--- src/rtl/sm_mon_pkg.sv ---
// Shared state encoding and helpers for the FSM output monitor.
package sm_mon_pkg;

    localparam int ST_W = 2;  // state register width
    localparam int RC_W = 4;  // run / clean counter width

    typedef enum logic [ST_W-1:0] {
        ST_OK    = 2'd0,
        ST_WARN  = 2'd1,
        ST_ALARM = 2'd2
    } state_t;

    // Saturating +1 for the run/clean trackers.
    function automatic logic [RC_W-1:0] sat_inc_rc(input logic [RC_W-1:0] v);
        return (v == '1) ? v : v + 1'b1;
    endfunction

endpackage

--- src/rtl/sat_event_counter.sv ---
// Saturating event counter with optional rising-edge qualification and
// synchronous clear. The previous-value register keeps tracking the input
// through a clear so an input held high is not recounted afterwards.
module sat_event_counter #(
    parameter int W    = 8,
    parameter bit EDGE = 1'b1
) (
    input  logic         clk,
    input  logic         rst,
    input  logic         clr,
    input  logic         sample,
    output logic [W-1:0] count
);

    logic prev;
    logic hit;

    // Event qualifier: rising edge of the sample, or simply the sample level.
    assign hit = EDGE ? (sample & ~prev) : sample;

    // Previous-value tracking and saturating count; clear beats an increment.
    // NOTE: sequential state uses non-blocking assignments so every register
    // samples pre-edge values regardless of statement order.
    always_ff @(posedge clk) begin
        if (rst) begin
            prev  <= 1'b0;
            count <= '0;
        end else begin
            prev <= sample;
            if (clr) begin
                count <= '0;
            end else if (hit && (count != '1)) begin
                count <= count + 1'b1;
            end
        end
    end

endmodule

--- src/rtl/sm_output_monitor.sv ---
// Health monitor for the upstream FSM outputs: counts o1/o2 rising edges and
// err cycles, and escalates sustained err runs OK -> WARN -> sticky ALARM.
module sm_output_monitor
    import sm_mon_pkg::*;
#(
    parameter int CNT_W      = 8,
    parameter int ERR_THRESH = 3,
    parameter int RECOVER    = 2
) (
    input  logic             clk,
    input  logic             rst,
    input  logic             o1_in,
    input  logic             o2_in,
    input  logic             err_in,
    input  logic             clr,
    output logic [CNT_W-1:0] o1_cnt,
    output logic [CNT_W-1:0] o2_cnt,
    output logic [CNT_W-1:0] err_cnt,
    output logic             warn,
    output logic             alarm
);

    localparam logic [RC_W-1:0] THRESH_C  = RC_W'(ERR_THRESH);
    localparam logic [RC_W-1:0] RECOVER_C = RC_W'(RECOVER);

    state_t          state, state_n;
    logic [RC_W-1:0] run, run_n;
    logic [RC_W-1:0] clean, clean_n;
    logic [RC_W-1:0] run_inc, clean_inc;

    sat_event_counter #(.W(CNT_W), .EDGE(1'b1)) u_o1_cnt (
        .clk(clk), .rst(rst), .clr(clr), .sample(o1_in), .count(o1_cnt)
    );

    sat_event_counter #(.W(CNT_W), .EDGE(1'b1)) u_o2_cnt (
        .clk(clk), .rst(rst), .clr(clr), .sample(o2_in), .count(o2_cnt)
    );

    sat_event_counter #(.W(CNT_W), .EDGE(1'b0)) u_err_cnt (
        .clk(clk), .rst(rst), .clr(clr), .sample(err_in), .count(err_cnt)
    );

    assign run_inc   = sat_inc_rc(run);
    assign clean_inc = sat_inc_rc(clean);

    // State, run and clean registers.
    always_ff @(posedge clk) begin
        if (rst) begin
            state <= ST_OK;
            run   <= '0;
            clean <= '0;
        end else begin
            state <= state_n;
            run   <= run_n;
            clean <= clean_n;
        end
    end

    // Next-state logic: escalate on err runs, recover on clean runs,
    // leave ALARM only on an acknowledged clear with err low.
    // NOTE: every output of this block gets a default first, so no path can
    // leave a signal unassigned and infer a latch.
    always_comb begin
        state_n = state;
        run_n   = run;
        clean_n = clean;
        case (state)
            ST_OK: begin
                if (err_in) begin
                    state_n = ST_WARN;
                    run_n   = 4'd1;
                    clean_n = '0;
                end
            end
            ST_WARN: begin
                if (err_in) begin
                    run_n   = run_inc;
                    clean_n = '0;
                    if (run_inc == THRESH_C) state_n = ST_ALARM;
                end else begin
                    run_n   = '0;
                    clean_n = clean_inc;
                    if (clean_inc == RECOVER_C) state_n = ST_OK;
                end
            end
            ST_ALARM: begin
                if (clr && !err_in) begin
                    state_n = ST_OK;
                    run_n   = '0;
                    clean_n = '0;
                end
            end
            default: begin
                state_n = ST_OK;
                run_n   = '0;
                clean_n = '0;
            end
        endcase
    end

    // Registered one-hot decode of the next state; warn and alarm are exclusive.
    always_ff @(posedge clk) begin
        if (rst) begin
            warn  <= 1'b0;
            alarm <= 1'b0;
        end else begin
            warn  <= (state_n == ST_WARN);
            alarm <= (state_n == ST_ALARM);
        end
    end

endmodule

--- config.mk ---
export PLATFORM = ihp-sg13g2
export DESIGN_NAME = sm_output_monitor
export DESIGN_NICKNAME = d
export VERILOG_FILES = /design/src/rtl/sm_mon_pkg.sv /design/src/rtl/sat_event_counter.sv /design/src/rtl/sm_output_monitor.sv
export SDC_FILE = /design/constraint.sdc
export NUM_CORES = 1
export LEC_CHECK = 0
export BUFFER_PORTS_ARGS = -buffer_cell sg13g2_buf_2
export CAP_MARGIN = 20
export CORE_ASPECT_RATIO = 1.2
export CORE_UTILIZATION = 45
export DETAILED_ROUTE_END_ITERATION = 12
export PLACE_DENSITY = 0.7
export SYNTH_ARGS = -nofsm -noshare
export SYNTH_HDL_FRONTEND = slang
export SYNTH_SLANG_ARGS = --single-unit
--- constraint.sdc ---
create_clock -name clk -period 1.1 [get_ports clk]
set_clock_uncertainty 0.15 [all_clocks]
set_input_delay 0.22 -clock clk [delete_from_list [all_inputs] [get_ports clk]]
set_output_delay 0.22 -clock clk [all_outputs]
set_load 0.05 [all_outputs]
## After elaboration in Yosys (flattened, before gate mapping)

Index checks and enable logic that the tools add are counted.

| operators by class | value |
|---|---|
| bitwise logic cells | 4 |
| add/subtract/negate cells | 5 |
| multiplexer cells | 15 |
| reduce and logical (&&, ||, !) cells | 8 |
| equal/unequal tests | 13 |

Operators with widths:

| cell | count |
|---|---|
| 4-bit two-way mux | 7 |
| 8-bit by 1-bit adder with 8-bit output, second input constant | 3 |
| 8-bit != test, second input constant | 3 |
| 4-bit one-hot mux with 3 select lines | 2 |
| 2-bit two-way mux | 5 |
| 4-bit by 1-bit adder with 4-bit output, second input constant | 2 |
| 4-bit by 2-bit == test with 1-bit output, second input constant | 2 |
| 4-bit == test, second input constant | 2 |
| 2-bit one-hot mux with 3 select lines | 1 |
| 2-bit by 1-bit == test with 1-bit output, second input constant | 2 |
| 2-bit == test, second input constant | 2 |
| 1-bit logical AND | 4 |
| 2-bit != test, second input constant | 2 |
| 1-bit AND | 2 |
| 2-bit logical NOT | 1 |
| 1-bit inverter | 2 |
| 2-bit AND reduction | 1 |
| 2-bit OR reduction | 1 |
| 1-bit logical NOT | 1 |

| storage, ports and cells | value |
|---|---|
| flip-flop bits (word level) | 38 |

## Depth between registers and ports, before layout

Gate-level depths: netlist (run 1).

| depth | value |
|---|---|
| depth in word-level cells | 7 |
| gate-level depth with buffers | 6 |
| depth with buffers taken out | 4 |

## By module

Synthesis (run 1) repeated with hierarchy kept, for this count alone.

| unflattened totals | value |
|---|---|
| cells, all modules | 221 |
| area total of the unflattened synthesis | 3523.5 um^2 |

Modules (own cells, without submodules):

| module | cells each | area each (um^2) | times used |
|---|---|---|---|
| sat_event_counter at u_o1_cnt ... | 53 | 860.0 | 2 |
| sm_output_monitor | 69 | 1030.5 | 1 |
| sat_event_counter at u_err_cnt | 46 | 772.9 | 1 |

## Worst setup path before layout (run 1)

OpenSTA, ideal clock, no wires.

| timing | value |
|---|---|
| path kind | flip-flop to flip-flop |
| start point | register u_o1_cnt.count[0] |
| end point | register u_o1_cnt.count[2] |
| path slack | -0.136 ns |
| data arrival time | 0.959 ns |
| path buffers | 0 |
| stages on the path, launching flop included | 5 |
| clock period less this slack | 1.236 ns |
| cell sequence | dfrbpq_1 > nand3b_1 > or2_1 > or3_1 > a21oi_1 |

| between the ends | value |
|---|---|
| word-level cells in the longest chain between the ends | 2 |
| elaborated cells on any way between the ends | 3 |
| classes of those cells | add/sub: 1; eq/ne: 1; reduce/logical: 1 |

RTL lines:

| element | line | source |
|---|---|---|
| from (decl) | sat_event_counter.sv:12 | `output logic [W-1:0] count` |
| from (signal assigned) | sat_event_counter.sv:33 | `count <= count + 1'b1;` |
| branches (longest 2 deep; another with 8-bit by 1-bit adder with 8-bit output) | - |  |

Parallel ways; which one is timed is not known.
A chain may end at the register's enable or synchronous reset.

## Final worst setup path (run 1)

| timing | value |
|---|---|
| start point | register u_err_cnt.count[2] |
| end point | register u_err_cnt.count[6] |

| between the ends | value |
|---|---|
| word-level cells in the longest chain between the ends | 2 |
| elaborated cells on any way between the ends | 3 |
| classes of those cells | add/sub: 1; eq/ne: 1; reduce/logical: 1 |

RTL lines:

| element | line |
|---|---|
| from (decl) | sat_event_counter.sv:12 |
| from (signal assigned) | sat_event_counter.sv:33 |
| branches (longest 2 deep; another with 8-bit by 1-bit adder with 8-bit output) | - |

Parallel ways; which one is timed is not known.

==> flow_summary.toml, run 1 <==
[route]
vias = 1721
metal2_length_mm = 3.58
metal4_length_um = 235
via_per_inst = 5.33
dr.pass1.iters = 4
drcViolationCount = 0
ant_nets = 0
dr_wl_metal3_mm = 2.35
wl_per_cell_um = 19.1
drt_iter0_drc = 114
finalWirelength_mm = 6.17

[grt]
antenna_found_initial = 0
grt_max_degree = 9
grt-ovfl-total = 0
grt_pass1_wl_mm = 9.84
grt_usage = 0.0596
grt_pass1_vias = 1704

[power]
p_sw_mw = 0.402
swShare = 0.156
total_power_mw = 2.57
p_seq_frac = 0.702
vdd_drop_max_v = 0.00357
powerDensity_nw_per_um2 = 586
p_int_mw = 2.17
pwr-share-comb = 0.048
pwr-share-clk = 0.250
leakagePower_nw = 185

[sta]
fin_crit_sh = 0.961
fin_hold_ws_ns = 0.0756
drv_fanout = 0
rsz0062_at_grt = "yes"
setup_violations = 0
finalCriticalPeriod_ns = 1.06
maxSlewHeadroom = 0.911
max_clock_freq_mhz = 946
hold_violations = 0
drv_slew = 0
worstMarginPinSlew_ns = 0.222

[cells_and_area]
layout-drive-gt1-share = 0.214
ff_latch_area_um2 = 1790
nets = 325
fill_cells = 418
multiInputGateArea_um2 = 1480
area.growth.synth_to_final_pct = 30.2
diodes = 0

[synth]
synthMuxAreaShare = 0.00539
syn-cell-area_um2 = 3370
ys_warn_count = 1
yosys.area_share.xor_xnor = 0
synthFlopType = "dfrbpq_1"
synth_simple_gate_area_frac = 0.296
ys_types = 29
ys_seq_area_frac = 0.523
avgSynthCellArea_um2 = 15.9
synth_comb_area_leader = "simple AND/OR/NAND/NOR gates"
syn_inst = 212
synth-compound-area-share = 0.130
ys_seq_elements = 36

[cts]
insertion_delay_ns = 0.22
cts_buffers = 9
clk_pin_slew_ns = 0.04
clock_path_buffers = 2
htreeDepth = 3
cts_root_buf = "buf_4"
cts.sinks = 36
cts_tree = "done"

[die]
tapCellCount = 0
pin_count = 32
die-area_um2 = 14800
die_w_um = 114
start_util = 0.472
die_height_um = 130
num_rows = 24
coreArea_um2 = 7140

[worst_setup_path]
cp_slowest_cell = "dfrbpq_2"
path_buf_inv = 0
r2r_start = "u_err_cnt.count[2]$_SDFFE_PP0P_"
cp.required_ns = 1.06
end_kind = "flop"
critPathArrivalTime_ns = 1.01
cpLargestDelayFamily = "simple AND/OR/NAND/NOR gates"
startpoint = "u_err_cnt.count[2]$_SDFFE_PP0P_"
critPathMaxFanout = 5
max_stage_delay_ns = 0.21
start_kind = "flop"
crit_type = "flop to flop"
path_cells = "nand4_1, nor2_2, and4_1, nor3_1"

[min_path]
worstHoldStart = "o1_in"
holdCritPathClass = "input pin to flop"

[placement]
port_buffers = 31
hpwl_mm = 4.51
place.gp.congestion = 0.485

[run_status]
status = "finished clean"

[run]
maxCapViolCount = 0
path summary, 6_finish.rpt:
check                               endpoint  slack (ns)  depth (start not counted)
max          u_err_cnt.count[6]$_SDFFE_PP0P_        0.04                          4
max reg2reg  u_err_cnt.count[6]$_SDFFE_PP0P_        0.04                          4
min                 u_o1_cnt.prev$_SDFF_PP0_        0.08                          3
min reg2reg                  warn$_SDFF_PP0_        0.16                          1
metrics by stage:
stage	cells	utilization	worst slack (ns)	setup TNS, ns	cell area [um2]
2_1_floorplan	247	-	-0.0295	-0.0566	3650
3_3_place_gp	300	0.571	-0.0153	-0.0371	4080
3_5_place_dp	300	0.571	-0.0289	-0.169	4080
4_1_cts	316	0.596	0.00820	0	4260
6_report	323	0.614	0.0427	0	4390
5_1_grt	323	0.614	-0.0274	-0.103	4390
what timing repair did:
action                                 4_1_cts  5_1_grt
hold buffers                                 1        0
setup endpoints to repair                    0       17
endpoints found under the hold margin        2        0
gates resized for setup                      0       14
setup buffers                                0        7
cells in the final DEF (no fill, tap or decap), types with 2 or more instances in the layout:
master    count
nand4_1       5
nor2b_2       2
nor2_2        4
or3_1         2
a21oi_1      20
nor3_2        3
dfrbpq_1     22
and2_1        7
buf_4        10
buf_2        31
nand3_1      14
inv_1        21
dfrbpq_2     14
buf_8         3
buf_1        32
and4_1        3
a22oi_1       3
a221oi_1      2
nor4_1        3
nand2b_1      5
nor2b_1      10
or2_1         2
tiehi        36
o21ai_1      20
nor2_1       20
nor3_1       11
nand2_1       8
nand3b_1      4
state kept, by name (all words and copies together) (netlist names):
| name | flops |
|---|---|
| alarm | 1 |
| clean | 4 |
| u_o1_cnt.prev | 1 |
| u_err_cnt.count | 8 |
| run | 4 |
| u_o1_cnt.count | 8 |
| u_o2_cnt.count | 8 |
| warn | 1 |
| u_o2_cnt.prev | 1 |
worst register-to-register path: stages, from the launching register on:
cell,delay [ns]
dfrbpq_2,0.21
nand4_1,0.18
nor2_2,0.16
and4_1,0.20
nor3_1,0.04
cell usage after synthesis (5+ instances only):
| cell | instances | area (um2) |
|---|---|---|
| nor2_1 | 21 | 152 |
| nor3_1 | 13 | 118 |
| a21oi_1 | 20 | 181 |
| nand2b_1 | 5 | 45.4 |
| nand2_1 | 8 | 58.1 |
| o21ai_1 | 20 | 181 |
| nor2b_1 | 11 | 99.8 |
| inv_1 | 17 | 92.5 |
| and2_1 | 7 | 63.5 |
| dfrbpq_1 | 36 | 1760 |
| nand4_1 | 5 | 54.4 |
| nand3_1 | 14 | 127 |
final cells by class:
cell class,count,share of cell area
inverters,17,0.0211
tie cells,36,0.0596
clock buffers,11,0.0331
flip-flops and latches,36,0.408
repair buffers,66,0.137
multi-input cells,153,0.336
clock inverters,4,0.00496
power by group through the flow:
| stage | Clock (mW) | Combinational (mW) | Sequential, mW |
|---|---|---|---|
| 2_1_floorplan | 0 | 0.0654 | 1.84 |
| 3_3_place_gp | 0 | 0.113 | 1.82 |
| 3_5_place_dp | 0 | 0.114 | 1.83 |
| 4_1_cts | 0.669 | 0.116 | 1.80 |
| 5_1_grt | 0.733 | 0.140 | 1.80 |
| 6_report | 0.641 | 0.124 | 1.80 |
metal layers:
metal   part of all wire  up-vias  GRT usage
Metal1                 -      954          -
Metal2              0.58      727      0.158
Metal3              0.38       40     0.0868
Metal4             0.038        0          0
Metal5                 0        -          0
cell families (layout without fill, tap and decap cells):
group | count (synthesis) | count (layout)
multiplexers | 1 | 1
AND/OR/NAND/NOR | 106 | 106
flip-flops | 36 | 36
buffers and inverters | 22 | 98
AO/OA/AOI/OAI | 46 | 46
other | 1 | 36
(Power assumes the default switching activity.)
==> run 2, diff against run 1 <==
--- a/config.mk
+++ b/config.mk
@@ -7,3 +7,3 @@
 export LEC_CHECK = 0
-export BUFFER_PORTS_ARGS = -buffer_cell sg13g2_buf_2
+export BUFFER_PORTS_ARGS = -buffer_cell sg13g2_buf_4
 export CAP_MARGIN = 20
==> constraint.sdc (replaced) <==
create_clock -name clk -period 1.1 [get_ports clk]
set_clock_uncertainty 0.15 [all_clocks]
set_input_delay 0.055 -clock clk [delete_from_list [all_inputs] [get_ports clk]]
set_output_delay 0.055 -clock clk [all_outputs]
set_load 0.05 [all_outputs]
==> run 2 against run 1 <==
- utilization is 2.2 points higher
- register-to-register slack worse by 0.03 ns
- cell area is 3.6% higher
- final cell count stayed put
- setup slack worse by 0.032 ns
- global-route usage is 0.15 points lower
- via count is 0.52% lower
- clock power is 3% higher
- wire length is 4.4% lower
- largest cell class unchanged
==> flow_summary.toml, run 2 (synthesis results as in run 1) <==
[die]
die_w_um = 114
start_util = 0.472
tapCellCount = 0
die_height_um = 130
pin_count = 32
num_rows = 24
die-area_um2 = 14800
coreArea_um2 = 7140

[cells_and_area]
multiInputGateArea_um2 = 1480
layout_common_cells = "39 x buf_4, 36 x tiehi, 30 x buf_1"
nets = 324
area.growth.synth_to_final_pct = 34.9
diodes = 0
final_common_cell = "buf_4"
fill_cells = 391
top_regs = "u_err_cnt.count: 8 flops, u_o1_cnt.count: 8 flops, u_o2_cnt.count: 8 flops"
layout-drive-gt1-share = 0.201
ff_latch_area_um2 = 1790

[run_status]
status = "finished clean"

[cts]
cts_tree = "done"
clk_pin_slew_ns = 0.04
cts.sinks = 36
htreeDepth = 3
cts_root_buf = "buf_4"
insertion_delay_ns = 0.22
clock_path_buffers = 2
cts_buffers = 9

[sta]
drv_slew = 0
finalCriticalPeriod_ns = 1.09
fin_hold_ws_ns = 0.00985
setup_violations = 0
hold_violations = 0
rsz0062_at_grt = "yes"
drv_fanout = 0
tns_ns = 0
fin_crit_sh = 0.990
worstMarginPinSlew_ns = 0.247
max_clock_freq_mhz = 918
maxSlewHeadroom = 0.901

[route]
drcViolationCount = 0
drt_iter0_drc = 80
ant_nets = 0
wl_per_cell_um = 18.3
metal4_length_um = 95
vias = 1712
dr.pass1.iters = 4
metal2_length_mm = 3.40
dr_wl_metal3_mm = 2.40
via_per_inst = 5.30
finalWirelength_mm = 5.90

[placement]
port_buffers = 31
hpwl_mm = 4.44
place.gp.congestion = 0.484

[grt]
grt_pass1_wl_mm = 9.69
grt_usage = 0.0581
grt_max_degree = 9
antenna_found_initial = 0
grt-ovfl-total = 0
grt_pass1_vias = 1649

[worst_setup_path]
max_stage_delay_ns = 0.21
startpoint = "u_o1_cnt.prev$_SDFF_PP0_"
ff2ff_path_depth = 4
crit_end = "u_o1_cnt.count[5]$_SDFFE_PP0P_"
end_kind = "flop"
crit_cells = 4
cp_slowest_cell = "nor4_2"
cpLargestDelayFamily = "simple AND/OR/NAND/NOR gates"
critPathMaxFanout = 4
r2r-end = "u_o1_cnt.count[5]$_SDFFE_PP0P_"
crit_type = "flop to flop"
path_buf_inv = 0
ff2ff_setup_slack_ns = 0.01
cp.required_ns = 1.05
r2r_start = "u_o1_cnt.prev$_SDFF_PP0_"
path_cells = "nand3b_1, nor4_2, mux2_1, nor2_2"
start_kind = "flop"
critPathArrivalTime_ns = 1.04

[run]
maxCapViolCount = 0

[min_path]
holdCritPathClass = "input pin to flop"

[power]
vdd_drop_max_v = 0.00424
leakagePower_nw = 184
powerDensity_nw_per_um2 = 572
run 2: through the flow:
| step | instance area, um2 | worst slack (ns) | power [mW] | util | std cells |
|---|---|---|---|---|---|
| final | 4550 | 0.0111 | 2.60 | 0.636 | 323 |
| after global routing | 4550 | -0.0628 | 2.68 | 0.636 | 323 |
| after CTS | 4460 | 0.00959 | 2.61 | 0.625 | 314 |
| after detailed placement | 4170 | 0.0493 | 1.94 | 0.585 | 291 |
| after global placement | 4170 | 0.0592 | 1.94 | 0.585 | 291 |
| after floorplan | 3650 | -0.0295 | 1.90 | - | 247 |
run 2: area by class of cell:
class,instances,share of cell area
Sequential cell,36,0.393
Multi-Input combinational cell,153,0.325
Timing Repair Buffer,65,0.166
Tie cell,36,0.0575
Clock buffer,12,0.0335
Inverter,17,0.0204
Clock inverter,4,0.00479
run 2: worst min-delay path by stage:
stage / startpoint / end / slack [ns] / cells past startpoint
floorplan: o1_in / u_o1_cnt.prev$_SDFF_PP0_ / -0.005 / 1
global placement: rst / u_o2_cnt.prev$_SDFF_PP0_ / 0.05 / 2
detailed placement: rst / u_o2_cnt.prev$_SDFF_PP0_ / 0.05 / 2
CTS: err_in / u_err_cnt.count[5]$_SDFFE_PP0P_ / 0.0001 / 5
global route: err_in / alarm$_SDFF_PP0_ / 0.04 / 5
finish: err_in / u_err_cnt.count[5]$_SDFFE_PP0P_ / 0.01 / 5
run 2: routing by layer:
metal | vias to the layer above | share of wire | track usage
Metal1 | 955 | - | -
Metal2 | 731 | 0.58 | 0.152
Metal3 | 26 | 0.41 | 0.0858
Metal4 | 0 | 0.016 | 0
Metal5 | - | 0 | 0
run 2: what timing repair did:
action	4_1_cts	5_1_grt
hold buffers	7	0
resized for setup	0	8
endpoints found under the hold margin	10	0
setup buffers	0	10
endpoints found under the setup margin	0	15
run 2: where the power goes:
part	total [mW]	internal, mW	switching (mW)
Clock	0.658	0.341	0.317
Combinational	0.138	0.0581	0.0802
Sequential	1.80	1.79	0.0124
Total	2.60	2.19	0.410
run 2: worst reg2reg max path: cells and delay by family, from the launching register on:
family	cells	stage delay, ns
muxes	1	0.20
DFF	1	0.18
and+or+nand+nor	3	0.43
==> run 3, diff against run 2 <==
HOLD_SLACK_MARGIN = 0.1   (was not set)
PLACE_DENSITY = 0.73   (was 0.7)
==> run 3 against run 2 <==
- the flow now finishes with violations (hold timing)
- utilization is 0.18 points lower
- flip-flop and latch count unchanged
- count of clock-buffer cells in the layout unchanged
==> flow_summary.toml, run 3 (synthesis results as in run 1) <==
[run_status]
status = "complete, but fails checks"
violations = "hold timing"

[sta]
setup_violations = 0
max_clock_freq_mhz = 920
tns_ns = 0
fin_crit_sh = 0.989
drv_fanout = 0
maxSlewHeadroom = 0.897
worstMarginPinSlew_ns = 0.259
setup_slack_ns = 0.0126
rsz0062_at_grt = "yes"
fin_hold_ws_ns = -0.0892
drv_slew = 0
hold_violations = 8
finalCriticalPeriod_ns = 1.09

[power]
p_seq_frac = 0.694
vdd_drop_max_v = 0.00680
swShare = 0.158
powerDensity_nw_per_um2 = 573
p_int_mw = 2.19
leakagePower_nw = 184
pwr-share-comb = 0.053
pwr-share-clk = 0.253
p_sw_mw = 0.410

[cells_and_area]
instances_no_fill = 322
nets = 323
final_common_cell = "buf_4"
diodes = 0
top_regs = "u_err_cnt.count: 8 flops, u_o1_cnt.count: 8 flops, u_o2_cnt.count: 8 flops"
layout_common_cells = "41 x buf_4, 36 x tiehi, 27 x buf_1"
layout-drive-gt1-share = 0.202
area.growth.synth_to_final_pct = 34.5

[placement]
port_buffers = 31
numPlacedInstances = 290
dp_slack_ns = 0.0198
hpwl_mm = 4.58
place.gp.congestion = 0.501

[die]
die_height_um = 130
coreArea_um2 = 7140
start_util = 0.472
die-area_um2 = 14800
die_w_um = 114
pin_count = 32
tapCellCount = 0
num_rows = 24

[cts]
clk_pin_slew_ns = 0.04
insertion_delay_ns = 0.23
cts_tree = "done"
htreeDepth = 3
cts_buffers = 9
cts_root_buf = "buf_4"
clock_path_buffers = 2
cts.sinks = 36

[worst_setup_path]
ff2ff_setup_slack_ns = 0.01
path_buf_inv = 0
path_cells = "nand3b_1, nor4_2, mux2_1, nor2_2"
startpoint = "u_o1_cnt.count[0]$_SDFFE_PP0P_"
end_kind = "flop"
ff2ff_path_depth = 4
r2r-end = "u_o1_cnt.count[5]$_SDFFE_PP0P_"
max_stage_delay_ns = 0.21
critPathMaxFanout = 4
crit_cells = 4
critPathArrivalTime_ns = 1.04
r2r_start = "u_o1_cnt.count[0]$_SDFFE_PP0P_"
start_kind = "flop"
cp.required_ns = 1.05
crit_end = "u_o1_cnt.count[5]$_SDFFE_PP0P_"
cpLargestDelayFamily = "simple AND/OR/NAND/NOR gates"
cp_slowest_cell = "nor4_2"
crit_type = "flop to flop"

[grt]
grt_max_degree = 9
grt_usage = 0.0594
grt_pass1_vias = 1641
antenna_found_initial = 0
grt-ovfl-total = 0
grt_pass1_wl_mm = 9.76

[route]
ant_nets = 0
dr_wl_metal3_mm = 2.55
wl_per_cell_um = 19.6
drcViolationCount = 0
metal4_length_um = 171
dr.pass1.iters = 5
via_per_inst = 5.45
finalWirelength_mm = 6.30
drt_iter0_drc = 68
vias = 1756
metal2_length_mm = 3.58

[min_path]
worstHoldStart = "err_in"
holdCritPathClass = "input pin to flop"

[run]
maxCapViolCount = 0
run 3: cell types whose count changed in the layout (fill, tap and decap cells not counted), moves of 2 or more:
| cell | previous run | this run |
|---|---|---|
| buf_1 | 30 | 27 |
| nor2_2 | 6 | 4 |
| nor2_1 | 18 | 20 |
| buf_4 | 39 | 41 |
run 3: worst min-delay path by stage:
stage | end | slack, ns | cells after the start
6_report | u_err_cnt.count[0]$_SDFFE_PP0P_ | -0.09 | 3
5_1_grt | u_err_cnt.count[0]$_SDFFE_PP0P_ | -0.09 | 3
4_1_cts | u_err_cnt.count[0]$_SDFFE_PP0P_ | -0.1 | 3
3_5_place_dp | u_o2_cnt.prev$_SDFF_PP0_ | 0.06 | 2
3_3_place_gp | u_o2_cnt.prev$_SDFF_PP0_ | 0.06 | 2
2_1_floorplan | u_o1_cnt.prev$_SDFF_PP0_ | -0.005 | 1
run 3: worst register-to-register path, delay by kind of cell (launching register included):
family	cells	stage delay (ns)
muxes	1	0.21
DFF	1	0.20
and+or+nand+nor	3	0.41
run 3: final cells by class:
type | count | area (um2)
clock inverters | 4 | 21.8
multi-input cells | 153 | 1460
repair buffers | 64 | 755
fillers | 393 | 2610
flip-flops and latches | 36 | 1790
inverters | 17 | 92.5
clock buffers | 12 | 152
tie cells | 36 | 261
run 3: per-layer routing:
metal,global-route usage,share of wire,vias to the layer above
Metal4,0,0.027,0
Metal2,0.153,0.57,763
Metal1,-,-,950
Metal3,0.0903,0.40,43
Metal5,0,0,-
run 3: power groups by stage:
| stage | registers, mW | logic [mW] | clock network, mW |
|---|---|---|---|
| 2_1_floorplan | 1.84 | 0.0654 | 0 |
| 3_3_place_gp | 1.82 | 0.116 | 0 |
| 3_5_place_dp | 1.83 | 0.118 | 0 |
| 4_1_cts | 1.80 | 0.129 | 0.684 |
| 5_1_grt | 1.80 | 0.154 | 0.739 |
| 6_report | 1.80 | 0.139 | 0.657 |
run 3: stage by stage:
step / cell area, um2 / power (mW) / util
finish: 4530 / 2.60 / 0.635
CTS: 4420 / 2.62 / 0.619
global route: 4530 / 2.69 / 0.635
global placement: 4170 / 1.94 / 0.584
detailed placement: 4170 / 1.94 / 0.584
floorplan: 3650 / 1.90 / -
run 3: timing repair:
item	CTS	global route
hold buffers	5	2
setup endpoints to repair	0	15
setup buffers	0	10
resized for setup	0	4
hold endpoints to repair	32	25
